File: src/rtl/bus_arb_pkg.sv
// Shared types and constants for the two-requester bus acknowledge arbiter.
package bus_arb_pkg;

    typedef enum logic [1:0] {
        IDLE   = 2'd0,
        SWITCH = 2'd1,
        OWN1   = 2'd2,
        OWN2   = 2'd3
    } arb_state_t;

    localparam logic [1:0] SEL_NONE = 2'b00;
    localparam logic [1:0] SEL_OWN1 = 2'b01;
    localparam logic [1:0] SEL_OWN2 = 2'b10;

    localparam int unsigned MAX_HOLD_DEFAULT = 8;

endpackage

File: src/rtl/bus_arb_hold_timer.sv
// Saturating hold counter for the current bus owner; expire_c flags that the
// owner has used its MAX_HOLD-cycle share of the bus.
module bus_arb_hold_timer
    import bus_arb_pkg::*;
#(
    parameter int unsigned MAX_HOLD = MAX_HOLD_DEFAULT
) (
    input  logic clk,
    input  logic rst_n,
    input  logic clear,
    input  logic enable,
    output logic expire_c
);

    localparam int unsigned CNT_W = $clog2(MAX_HOLD + 1);

    logic [CNT_W-1:0] count;

    // Counts owned cycles; parks at MAX_HOLD so it can never wrap.
    always_ff @(posedge clk or negedge rst_n) begin
        if (!rst_n) begin
            count <= '0;
        end else if (clear) begin
            count <= '0;
        end else if (enable && (count != CNT_W'(MAX_HOLD))) begin
            count <= count + CNT_W'(1);
        end
    end

    // >= keeps preemption live once the count has saturated, so a requester
    // arriving late in a long tenure is not locked out.
    assign expire_c = (count >= CNT_W'(MAX_HOLD - 1));

endmodule

File: src/rtl/bus_ack_arbiter.sv
// Two-requester round-robin bus arbiter with a dead SWITCH cycle on every
// hand-over. Define BUS_ACK_ARBITER_ASSERT_EN to compile embedded assertions.
module bus_ack_arbiter
    import bus_arb_pkg::*;
#(
    parameter int unsigned MAX_HOLD = MAX_HOLD_DEFAULT
) (
    input  logic       clk,
    input  logic       rst_n,
    input  logic       req1,
    input  logic       req2,
    output logic       ack1,
    output logic       ack2,
    output logic [1:0] bus_select,
    output logic       bus_switch
);

    arb_state_t state, state_d;
    logic [1:0] target, target_d;
    logic [1:0] last_owner, last_owner_d;
    logic       ack1_d, ack2_d, bus_switch_d;
    logic [1:0] bus_select_d;
    logic       owning_c;
    logic       hold_expire_c;

    assign owning_c = (state == OWN1) || (state == OWN2);

    bus_arb_hold_timer #(
        .MAX_HOLD (MAX_HOLD)
    ) u_hold_timer (
        .clk      (clk),
        .rst_n    (rst_n),
        .clear    (!owning_c),
        .enable   (owning_c),
        .expire_c (hold_expire_c)
    );

    // State, bookkeeping and registered outputs.
    always_ff @(posedge clk or negedge rst_n) begin
        if (!rst_n) begin
            state      <= IDLE;
            target     <= SEL_NONE;
            last_owner <= SEL_OWN2;
            ack1       <= 1'b0;
            ack2       <= 1'b0;
            bus_select <= SEL_NONE;
            bus_switch <= 1'b0;
        end else begin
            state      <= state_d;
            target     <= target_d;
            last_owner <= last_owner_d;
            ack1       <= ack1_d;
            ack2       <= ack2_d;
            bus_select <= bus_select_d;
            bus_switch <= bus_switch_d;
        end
    end

    // Next state plus outputs decoded from it, so outputs track state exactly.
    always_comb begin
        state_d      = state;
        target_d     = target;
        last_owner_d = last_owner;

        case (state)
            IDLE: begin
                if (req1 && req2) begin
                    state_d  = SWITCH;
                    target_d = (last_owner == SEL_OWN1) ? SEL_OWN2 : SEL_OWN1;
                end else if (req1) begin
                    state_d  = SWITCH;
                    target_d = SEL_OWN1;
                end else if (req2) begin
                    state_d  = SWITCH;
                    target_d = SEL_OWN2;
                end
            end
            SWITCH: begin
                if ((target == SEL_OWN1) && req1) begin
                    state_d      = OWN1;
                    last_owner_d = SEL_OWN1;
                end else if ((target == SEL_OWN2) && req2) begin
                    state_d      = OWN2;
                    last_owner_d = SEL_OWN2;
                end else begin
                    state_d = IDLE;
                end
            end
            OWN1: begin
                if (!req1) begin
                    if (req2) begin
                        state_d  = SWITCH;
                        target_d = SEL_OWN2;
                    end else begin
                        state_d = IDLE;
                    end
                end else if (req2 && hold_expire_c) begin
                    state_d  = SWITCH;
                    target_d = SEL_OWN2;
                end
            end
            OWN2: begin
                if (!req2) begin
                    if (req1) begin
                        state_d  = SWITCH;
                        target_d = SEL_OWN1;
                    end else begin
                        state_d = IDLE;
                    end
                end else if (req1 && hold_expire_c) begin
                    state_d  = SWITCH;
                    target_d = SEL_OWN1;
                end
            end
            default: state_d = IDLE;
        endcase

        ack1_d       = (state_d == OWN1);
        ack2_d       = (state_d == OWN2);
        bus_switch_d = (state_d == SWITCH);
        case (state_d)
            OWN1:    bus_select_d = SEL_OWN1;
            OWN2:    bus_select_d = SEL_OWN2;
            default: bus_select_d = SEL_NONE;
        endcase
    end

`ifdef BUS_ACK_ARBITER_ASSERT_EN
    

    
    
    
    
    
    
    
    
    
    
    
`endif

endmodule

File: config.mk
export PLATFORM = ihp-sg13g2
export DESIGN_NAME = bus_ack_arbiter
export DESIGN_NICKNAME = d
export VERILOG_FILES = /design/src/rtl/bus_arb_pkg.sv /design/src/rtl/bus_arb_hold_timer.sv /design/src/rtl/bus_ack_arbiter.sv
export SDC_FILE = /design/constraint.sdc
export NUM_CORES = 1
export LEC_CHECK = 0
export ABC_AREA = 0
export ABC_CLOCK_PERIOD_IN_PS = 2000
export CAP_MARGIN = 10
export CELL_PAD_IN_SITES_DETAIL_PLACEMENT = 1
export CELL_PAD_IN_SITES_GLOBAL_PLACEMENT = 1
export CORE_AREA = 35 35 98 101
export CTS_BUF_LIST = sg13g2_buf_8
export DETAILED_ROUTE_END_ITERATION = 7
export DIE_AREA = 0 0 133 136
export DONT_BUFFER_PORTS = 1
export GPL_ROUTABILITY_DRIVEN = 0
export PLACE_DENSITY_LB_ADDON = 0.1
export SLEW_MARGIN = 20
export SYNTH_ARGS = -nofsm -noshare
export SYNTH_HDL_FRONTEND = slang
export SYNTH_SLANG_ARGS = --single-unit
File: constraint.sdc
create_clock -name clk -period 2 [get_ports clk]
set_clock_uncertainty 0.2 [all_clocks]
set_input_delay 0.3 -clock clk [delete_from_list [all_inputs] [get_ports clk]]
set_output_delay 0.3 -clock clk [all_outputs]
set_load 0.05 [all_outputs]
Yosys cells after proc, flatten, opt, wreduce, memory -nomap -nowiden --
Cells that the tools add are included.
Operators by class: add/subtract/negate cells 1, multipliers 0, div/mod/pow operators 0, $lt $le $gt $ge 1, equality and inequality tests 14, shift operators 0, multiplexer cells 27, bitwise operators 0, reductions and logical operators 12
Operator list (number):
- 2-bit two-way mux | 20
- 2-bit == test (second input constant) | 5
- 2-bit by 1-bit == test with 1-bit output (second input constant) | 4
- 4-bit two-way mux | 2
- 2-bit case mux with 4 select lines | 1
- 1-bit logical AND | 6
- 3-bit by 2-bit != test with 1-bit output (second input constant) | 2
- 2-bit case mux with 3 select lines | 1
- 4-bit by 1-bit adder with 4-bit output (second input constant) | 1
- 4-bit by 3-bit greater-or-equal comparator with 1-bit output (second input constant) | 1
- 4-bit != test (second input constant) | 1
- 2-bit case mux with 2 select lines | 1
- 4-bit AND reduction | 1
- 3-bit != test (second input constant) | 1
- 3-bit nonzero test | 1
- 2-bit zero test | 1
- 1-bit two-way mux | 2
- 2-bit by 1-bit != test with 1-bit output (second input constant) | 1
- 2-bit AND reduction | 1
- 2-bit nonzero test | 1
- 1-bit logical OR | 1
Word-level totals: register bits after elaboration 15, latch bits 0, memory bits (writable) 0, memory bits (read-only) 0, input bits 4, output and inout port bits 5, word-level logic and storage cells 63, memories 0

Depth between registers and ports, before layout --
Gate-level depths: netlist (run 1).
word-level depth 7, mapped depth 5, mapped depth without buffers 5

Hierarchy --
A second synthesis (run 1) with hierarchy kept.
Unflattened totals: cell total of the unflattened synthesis 66, area total of the unflattened synthesis 1150.3 um2
By module, submodules not included:
- bus_ack_arbiter | instances 1, cells each 47, area each 805.6 um2, sequential area each 440.9 um2
- bus_arb_hold_timer | instances 1, cells each 19, area each 344.7 um2, sequential area each 196.0 um2

Worst setup path after synthesis (run 1) --
No wires, ideal clock.
path type input to register, start point input port req1, end point register target[0], library setup time 0.119 ns, data arrival time 0.815 ns, data required time 1.681 ns, path slack 0.866 ns, stages on the path 5, buffers on the path 0, cell sequence nor2b_1 > a22oi_1 > and4_1 > nand2_2 > a21o_1
Between the ends: word-level cells in the longest chain between the ends 3, elaborated cells between the ends (all ways) 10, those cells by class eq/ne: 3; mux: 4; reduce/logical: 3
RTL lines:
- from (decl) | line bus_ack_arbiter.sv:10 | input logic req1,
- 2-bit two-way mux, or another cell as far along | line bus_ack_arbiter.sv:70 | end else if (req1) begin
- 2-bit two-way mux / 3-bit by 2-bit != test with 1-bit output (equally long branches)
- 2-bit case mux with 3 select lines / 4-bit AND reduction (equally long branches)
- to (signal assigned) | line bus_ack_arbiter.sv:50 | target <= target_d;
- to (decl) | line bus_ack_arbiter.sv:19 | logic [1:0] target, target_d;
Several ways; a longest one is shown, not always the timed one. A chain may end at the register's enable or synchronous reset.

Worst setup path in the final report (run 1) --
start point register state[0], end point register target[0]
Between the ends: word-level cells in the longest chain between the ends 3, elaborated cells between the ends (all ways) 9, those cells by class eq/ne: 5; mux: 1; reduce/logical: 3
RTL lines:
- from (decl) | line bus_ack_arbiter.sv:18 | arb_state_t state, state_d;
- from (signal assigned) | line bus_ack_arbiter.sv:49 | state <= state_d;
- 2-bit == test / 2-bit zero test (equally long branches) | line bus_ack_arbiter.sv:65 | case (state)
- 3-bit by 2-bit != test with 1-bit output (no line), or another cell as far along
- 4-bit AND reduction (no line)
Several ways; a longest one is shown, not always the timed one.

==> impl_results.md, run 1 <==
- Clock Power Share: between 10% and 20%
- GRT overflow: 0
- P_leak: approximately 160 nW
- Die W: 133 um
- Share of cells above drive strength 1: 4.94%
- Clock buffer count from CTS: 3
- Bufs and invs on worst path: 1
- CTS sink cnt: 13
- CTS tree: built
- Slew margin rel.: slightly above 80%
- Die Footprint: between 15,000 and 20,000 um2
- Final Hold Fails: 0
- # port buffers: 0
- Maximum root-to-sink buffer count: 2
- Synthesized area: 1210 um2
- CP endpoint kind: register
- Peak supply drop: between 4 and 5 mV
- Place WS: 0.689 ns
- Htree depth: 1
- Vias per Instance: 6.49
- WL final: 2.10 mm
- Well Taps: 0
- Clock latency on the worst-skew pair: between 0.1 and 0.15 ns
- Fmax: 0.756 GHz
- Max incr delay on CP: about 0.22 ns
- Seq/Total Area, Yosys: 52.5%
- Number of global-route vias before repair: 593
- Worst path required time: between 1.5 and 2 ns
- CP startpoint kind: register
- Seq pwr share: 61.9%
- DR pass1 iterations: 2
- Detailed Place HPWL: about 1.7 mm
- Detailed Route Iter0 Violations: 8
- Netlist cell types: 24
- Levels on crit path: 6
- Yosys Warn Count: 1
- Clock root cell: buf_8
- Syn_nets: 82
- Fin crit share: 66.2%
- Top delay family on crit path: simple AND/OR/NAND/NOR gates
- P&R area growth vs syn: 5.69%
- NetSw: 0.000269 W
- Final worst setup slack: roughly 0.68 ns
- Setup Fix Bufs, Post-CTS: 0
- Diodes inserted: 0
- Critical path type: reg -> reg
- Rows: 16
- Syn_area_per_cell: 15.5 um2
- Synth Instances: 78
- PostCTS Resize Cnt: 0
- Status: finished clean
- Initial antenna violation count: 0
- Drt wl/cell: approximately 26 um
- DRC errors left: 0
- PD cells: 736 nW/um2
- Slew Viols, Final: 0
- First-pass GRT wire length: 3.38 mm
- Io pins: 9
- Antenna viol nets, final: 0
- Int Pwr: 0.000674 W
- Setup Viol. Count Final: 0
- Clock-pin transition on the worst setup and hold timing paths: ~0.03 ns
- R2R cell count: 6
- CP max stage cell: nor2b_1
- Critical path arrival: 1.13 ns
- Via count: 526
- CP Cell Sequence: buf_1 > nor2b_1 > nand3_1 > and4_1 > nand2_2 > a21o_1
- Largest net degree at the start of global routing: 14
- Worst-margin pin slew: 0.422 ns
- Global router's overall resource usage: approximately 1.7%
- Final nets: 86
- CP Max Fanout: 8
- Max-fanout violation count: 0
- Number of synthesized register bits: 13
- Power share of the combinational group: 19.8%
- RSZ-0062 raised after global routing: no
- Max Cap Viol: 0
- Setup_tns: 0 ns
- Period minus WS final: 1.32 ns
- Core area: 3800 um2
- Switch share: 28.5%
- Initial core utilization: 31.9%
- Hold WC Path Type: in -> async
- Hold Buf Count CTS: 0
- Die Span Y: 136 um
==> cell usage after synthesis <==
cell type | instances | area [um2]
and2_1 | 3 | 27.2
or2_1 | 1 | 9.07
nand2b_1 | 1 | 9.07
xor2_1 | 1 | 14.5
and4_1 | 1 | 14.5
a21o_1 | 1 | 12.7
nor3_1 | 6 | 54.4
nand2_1 | 7 | 50.8
a21oi_1 | 5 | 45.4
nor4_1 | 1 | 10.9
dfrbpq_1 | 13 | 637
a221oi_1 | 1 | 14.5
nor2_1 | 10 | 72.6
and3_1 | 1 | 12.7
nand4_1 | 1 | 10.9
nor2b_1 | 5 | 45.4
o21ai_1 | 3 | 27.2
nand3_1 | 3 | 27.2
buf_1 | 2 | 14.5
xnor2_1 | 2 | 29.0
nand2_2 | 1 | 10.9
inv_1 | 7 | 38.1
or3_1 | 1 | 12.7
a22oi_1 | 1 | 10.8
==> worst paths after layout <==
| kind | end | slack (ns) | startpoint |
|---|---|---|---|
| setup / recovery | target[0] | 0.68 | state[0] |
| max in group asynchronous | bus_select[0] | 1.51 | rst_n |
| hold reg to reg | u_hold_timer.count[0] | 0.10 | u_hold_timer.count[0] |
| min in group clk | target[1] | 0.09 | req2 |
| hold / removal | state[1] | 0.07 | rst_n |
| setup reg to reg | target[0] | 0.68 | state[0] |
==> area by class of cell <==
type | instances | area (um2)
clock inverters | 1 | 5.44
inverters | 7 | 38.1
flip-flops and latches | 13 | 637
fillers | 270 | 2520
multi-input cells | 56 | 523
clock buffers | 3 | 70.8
repair buffers | 1 | 7.26
==> per-stage QoR <==
| stage | hold WS [ns] | instance area, um2 | utilization, % | std cells | power [W] |
|---|---|---|---|---|---|
| 2_1_floorplan | 0.0748 | 1210 | - | 78 | 0.000725 |
| 3_3_place_gp | 0.103 | 1200 | 31.7 | 77 | 0.000778 |
| 3_5_place_dp | 0.0993 | 1200 | 31.7 | 77 | 0.000779 |
| 4_1_cts | 0.0722 | 1280 | 33.7 | 81 | 0.000954 |
| 5_1_grt | 0.0675 | 1280 | 33.7 | 81 | 0.000994 |
| 6_report | 0.0698 | 1280 | 33.7 | 81 | 0.000943 |
==> cell usage in the layout, fill, tap and decap left out, types with 2 or more instances in the layout <==
master,netlist,layout
dfrbpq_1,13,13
a21oi_1,5,5
o21ai_1,3,3
nand3_1,3,3
buf_8,0,3
and2_1,3,3
nor2_1,10,10
nand2_1,7,7
inv_1,7,8
nor3_1,6,6
nor2b_1,5,5
xnor2_1,2,2
==> logic make-up after synthesis <==
kind of cell / Yosys count / synth area share, %
buf+inv: 9 / 4.34
simple gates: 42 / 30.4
flops: 13 / 52.5
xor+xnor: 3 / 3.59
compound gates: 11 / 9.13
==> power by group through the flow <==
stage / clock network, W / registers [W] / logic (W)
3_3_place_gp: 0 / 0.000588 / 0.000190
6_report: 0.000172 / 0.000584 / 0.000187
3_5_place_dp: 0 / 0.000591 / 0.000188
5_1_grt: 0.000186 / 0.000595 / 0.000213
4_1_cts: 0.000178 / 0.000586 / 0.000190
2_1_floorplan: 0 / 0.000560 / 0.000165
==> state kept, by name (all words and copies together) (netlist names) <==
name	cells
state	2
target	2
bus_switch	1
u_hold_timer.count	4
last_owner	2
bus_select	1
ack2	1
==> per-layer routing <==
layer	global-route usage [%]	up-vias	wire [um]
Metal5	0	-	0
Metal4	0	0	14
Metal1	-	277	-
Metal2	3.68	245	987
Metal3	3.28	4	1100
Note: power is estimated with default switching activity, not from simulation.
==> run 2, diff against run 1 <==
--- a/config.mk
+++ b/config.mk
@@ -5,8 +5,8 @@
 export SDC_FILE = /design/constraint.sdc
 export NUM_CORES = 1
 export LEC_CHECK = 0
-export ABC_AREA = 0
-export ABC_CLOCK_PERIOD_IN_PS = 2000
+export ABC_AREA = 1
+export ABC_CLOCK_PERIOD_IN_PS = 1400
 export CAP_MARGIN = 10
 export CELL_PAD_IN_SITES_DETAIL_PLACEMENT = 1
 export CELL_PAD_IN_SITES_GLOBAL_PLACEMENT = 1
==> constraint.sdc (replaced) <==
create_clock -name clk -period 1.4 [get_ports clk]
set_clock_uncertainty 0.2 [all_clocks]
set_input_delay 0.21 -clock clk [delete_from_list [all_inputs] [get_ports clk]]
set_output_delay 0.21 -clock clk [all_outputs]
set_load 0.05 [all_outputs]
==> impl_results.md, run 2 <==
- Max-fanout violation count: 0
- Hold WC Path Type: in -> reg
- Yosys Warn Count: 1
- DR pass1 iterations: 2
- Place WS: slightly below 0.2 ns
- GRT overflow: 0
- Setup_tns: 0 ns
- Dpl cells: 77
- CTS sink cnt: 13
- Final worst setup slack: 0.189 ns
- Die Footprint: about 18,000 um2
- Worst Hold Margin: 0.0343 ns
- Largest net degree at the start of global routing: 14
- # port buffers: 0
- Maximum root-to-sink buffer count: 2
- Setup Fix Bufs, Post-CTS: 0
- Fmax: 0.826 GHz
- Top FF cell, synth: dfrbpq_1
- Detailed Route Iter0 Violations: 13
- Share of cells above drive strength 1: 8.33%
- Worst path required time: 1.21 ns
- Critical path type: reg -> reg
- CP Max Fanout: 5
- Clock root cell: buf_8
- Io pins: 9
- Synthesized area: about 1200 um2
- Worst-margin pin slew: 0.424 ns
- Detailed Place HPWL: 1.64 mm
- Rows: 16
- P_leak: between 150 and 200 nW
- Reg-to-Reg End: bus_switch
- Clock buffer count from CTS: 3
- FF-to-FF Start: u_hold_timer.count[0]
- RSZ-0062 raised after global routing: no
- Clock latency on the worst-skew pair: 0.13 ns
- Drt wl/cell: 24.9 um
- Antenna viol nets, final: 0
- Most frequent cells in the layout: inv_1, nand2_1, dfrbpq_1
- Synth top area cells: dfrbpq_1, nand2_1, nand3_1
- Max Cap Viol: 0
- Vias per Instance: 5.94
- Die Span Y: 136 um
- Number of synthesized register bits: 13
- Status: finished clean
- PD cells: roughly 1100 nW/um2
- Top cell type's share of synthesized area: between 50% and 60%
- CP endpoint kind: register
- R2R cell count: 6
- Final nets: 89
- Hold Buf Count CTS: 1
- First-pass GRT wire length: 3.27 mm
- Synth cell count leaders: dfrbpq_1, nand2_1, inv_1
- Wire length on Metal2: 1.23 mm
- Initial antenna violation count: 0
- Via count: 499
- Critical path arrival: 1.02 ns
- Netlist cell types: 19
- Non-Filler Cell Area, Final: 1270 um2
- Hold Crit Start: req1
- Peak supply drop: about 4 mV
- Slew Viols, Final: 0
- Routed wl Metal4: 0 um
- Period minus WS final: 1.21 ns
- CP startpoint kind: register
- Fin cells: 84
- Initial core utilization: 31.0%
- Max FFs per register: 4
- Clock-pin transition on the worst setup and hold timing paths: 0.03 ns
- DRC errors left: 0
- WL final: 2.09 mm
- Die W: approximately 130 um
- P&R area growth vs syn: 7.85%
- Setup Viol. Count Final: 0
- CTS tree: built
- Fin crit share: 86.5%
- Seq/Total Area, Yosys: 54.0%
- Top reg by flops: u_hold_timer.count
- Final Hold Fails: 0
- Synth Instances: 79
- Global router's overall resource usage: under 10%
- Post-synth top area cell: dfrbpq_1
- Hold Crit Depth: 2
- Htree depth: 1
- Top sig layer: Metal3
- Diodes inserted: 0
- Metal3 routed WL: 858 um
- R2r setup slk: approximately 0.19 ns
- Core area: 3800 um2
- Slew margin rel.: 83.1%
- PostCTS Resize Cnt: 0
- Well Taps: 0
- Syn_area_per_cell: 14.9 um2
- Hold Path End: last_owner[1]
- Syn_nets: 83
- Placed Area: 1160 um2
- Number of global-route vias before repair: between 500 and 600
[run 2: changes by cell type in the layout (fill, tap and decap cells not counted), moves of 3 or more]
cell,delta
nand2_1,+6
nand3_1,+6
inv_1,+5
nor2b_1,-4
nor3_1,-4
a21oi_1,-3
[run 2: where the power goes]
group	internal (W)	switching (W)	total [W]
logic	0.0000889	0.000137	0.000226
registers	0.000694	0.000167	0.000860
clock network	0.000160	0.0000890	0.000249
[run 2: stage by stage]
step                      util (%)  total power (W)
after global placement        30.6          0.00110
after CTS                     33.1          0.00135
final                         33.4          0.00134
after detailed placement      30.6          0.00109
after global routing          33.4          0.00141
after floorplan                  -          0.00103
[run 2: layout make-up]
type,count,area [um2]
Inverter,13,72.6
Sequential cell,13,637
Fill cell,278,2530
Timing Repair Buffer,3,30.8
Clock inverter,1,5.44
Multi-Input combinational cell,51,455
Clock buffer,3,70.8
[run 2: critical path, stage by stage, from the launching register on]
cell and delay, ns:
dfrbpq_1 0.22, nand3_1 0.16, nand2_2 0.09, a21oi_2 0.09, o21ai_1 0.21, inv_2 0.06, nor2_1 0.06
[run 2: worst max-delay path by stage]
stage	cells past startpoint	to	startpoint	slack, ns
3_3_place_gp	6	bus_switch	u_hold_timer.count[0]	0.19
4_1_cts	6	bus_switch	u_hold_timer.count[0]	0.18
2_1_floorplan	6	ack2	u_hold_timer.count[0]	0.39
5_1_grt	6	bus_switch	u_hold_timer.count[0]	0.09
3_5_place_dp	6	bus_switch	u_hold_timer.count[0]	0.19
6_report	6	bus_switch	u_hold_timer.count[0]	0.19
[run 2: logic make-up after synthesis]
kind of cell           count (synthesis)  synth area share [%]
AO/OA/AOI/OAI                          8                  6.62
AND/OR/NAND/NOR                       43                  32.0
buffers and inverters                 15                  7.38
flip-flops                            13                  54.0
[run 2: routing by layer]
layer | vias up | GRT usage (%)
Metal1 | 276 | -
Metal2 | 223 | 4.08
Metal3 | 0 | 2.72
Metal4 | 0 | 0
Metal5 | - | 0
==> run 3, diff against run 2 <==
--- a/config.mk
+++ b/config.mk
@@ -16,6 +16,8 @@
 export DIE_AREA = 0 0 133 136
 export DONT_BUFFER_PORTS = 1
 export GPL_ROUTABILITY_DRIVEN = 0
+export HOLD_SLACK_MARGIN = 0.03
+export MAX_ROUTING_LAYER = Metal4
 export PLACE_DENSITY_LB_ADDON = 0.1
 export SLEW_MARGIN = 20
 export SYNTH_ARGS = -nofsm -noshare
==> impl_results.md, run 3 (synthesis results as in run 2) <==
- Clock buffer count from CTS: 3
- CP endpoint kind: register
- Final worst setup slack: 0.184 ns
- Max Cap Viol: 0
- Peak supply drop: 4.04 mV
- Max-fanout violation count: 0
- P&R area growth vs syn: 7.85%
- Via count: between 500 and 600
- PD cells: 1050 nW/um2
- Status: finished clean
- Top reg by flops: u_hold_timer.count
- CP Max Fanout: 5
- Well Taps: 0
- Detailed Place HPWL: 1.64 mm
- Hold WC Path Type: in -> reg
- Io pins: 9
- Setup_tns: 0 ns
- Maximum root-to-sink buffer count: 2
- Core area: 3800 um2
- Setup Fix Bufs, Post-CTS: 0
- P_leak: 156 nW
- Most frequent cells in the layout: inv_1, nand2_1, dfrbpq_1
- Fmax: between 0.8 and 0.9 GHz
- Global router's overall resource usage: between 2 and 2.5%
- Critical path type: reg -> reg
- GRT overflow: 0
- Final Hold Fails: 0
- Setup Viol. Count Final: 0
- Largest net degree at the start of global routing: 14
- Diodes inserted: 0
- CTS sink cnt: 13
- Rows: 16
- Slew margin rel.: 83.1%
- Number of global-route vias before repair: 559
- DR pass1 iterations: 4
- DRC errors left: 0
- Clock latency on the worst-skew pair: ~0.13 ns
- Clock-pin transition on the worst setup and hold timing paths: 0.03 ns
- Period minus WS final: about 1.2 ns
- Fin crit share: approximately 87%
- Drt wl/cell: 24.9 um
- Final total power: 0.00134 W
- Slew Viols, Final: 0
- Vias per Instance: 6.08
- Place WS: 0.193 ns
- Worst-margin pin slew: 0.424 ns
- Htree depth: 1
- CTS tree: built
- # port buffers: 0
- Final nets: 89
- Die Footprint: 18,100 um2
- Die Span Y: approximately 140 um
- Max FFs per register: 4
- First-pass GRT wire length: roughly 3.3 mm
- RSZ-0062 raised after global routing: no
- Share of cells above drive strength 1: 8.33%
- CP startpoint kind: register
- Detailed Route Iter0 Violations: 15
- Worst path required time: 1.21 ns
- Initial antenna violation count: 0
- Die W: about 130 um
- Antenna viol nets, final: 0
- Initial core utilization: 31.0%
- Clock root cell: buf_8
- WL final: 2.09 mm
- Critical path arrival: between 1 and 1.5 ns
==> run 3: cell counts in the layout (fill, tap and decap cells not counted) <==
Identical to the previous run, type by type.
==> run 3: layout make-up <==
type	instances	area [um2]
clock inverter	1	5.44
timing repair buffer	3	30.8
multi-input combinational	51	455
sequential	13	637
clock buffer	3	70.8
fill	278	2530
inverter	13	72.6
==> run 3: routing by layer <==
metal / track usage, % / wire length [um] / vias up
Metal1: - / - / 276
Metal5: - / 0 / -
Metal3: 2.70 / 869 / 3
Metal2: 4.13 / 1210 / 232
Metal4: 0 / 14 / 0
==> run 3: timing repair <==
action,in CTS,in global routing
hold endpoints to repair,13,0
hold buffers,1,0
resized for setup,0,0
==> run 3: path summary, 6_finish.rpt <==
kind	start	end	slack, ns	cells after the start
max in group asynchronous	rst_n	bus_select[0]	0.36	2
min in group asynchronous	rst_n	u_hold_timer.count[2]	0.55	2
max reg2reg	u_hold_timer.count[0]	bus_switch	0.18	6
max	u_hold_timer.count[0]	bus_switch	0.18	6
min	req1	last_owner[1]	0.03	2
min reg2reg	u_hold_timer.count[0]	u_hold_timer.count[0]	0.11	1
==> run 3: report_power, final <==
group | switching [W] | total [W] | internal, W
combinational | 0.000138 | 0.000227 | 0.0000889
sequential | 0.000167 | 0.000861 | 0.000694
clock | 0.0000911 | 0.000252 | 0.000160
total | 0.000396 | 0.00134 | 0.000943
==> run 3: critical path: stages (launching register included) <==
cell	delay, ns
dfrbpq_1	0.22
nand3_1	0.16
nand2_2	0.09
a21oi_2	0.09
o21ai_1	0.21
inv_2	0.06
nor2_1	0.06
==> run 3: per-stage QoR <==
step / util, % / hold WS [ns] / area, um2 / std cells
2_1_floorplan: - / 0.0631 / 1180 / 79
3_3_place_gp: 30.6 / 0.0924 / 1160 / 77
3_5_place_dp: 30.6 / 0.101 / 1160 / 77
4_1_cts: 33.1 / 0.0379 / 1260 / 82
5_1_grt: 33.4 / 0.0618 / 1270 / 84
6_report: 33.4 / 0.0345 / 1270 / 84
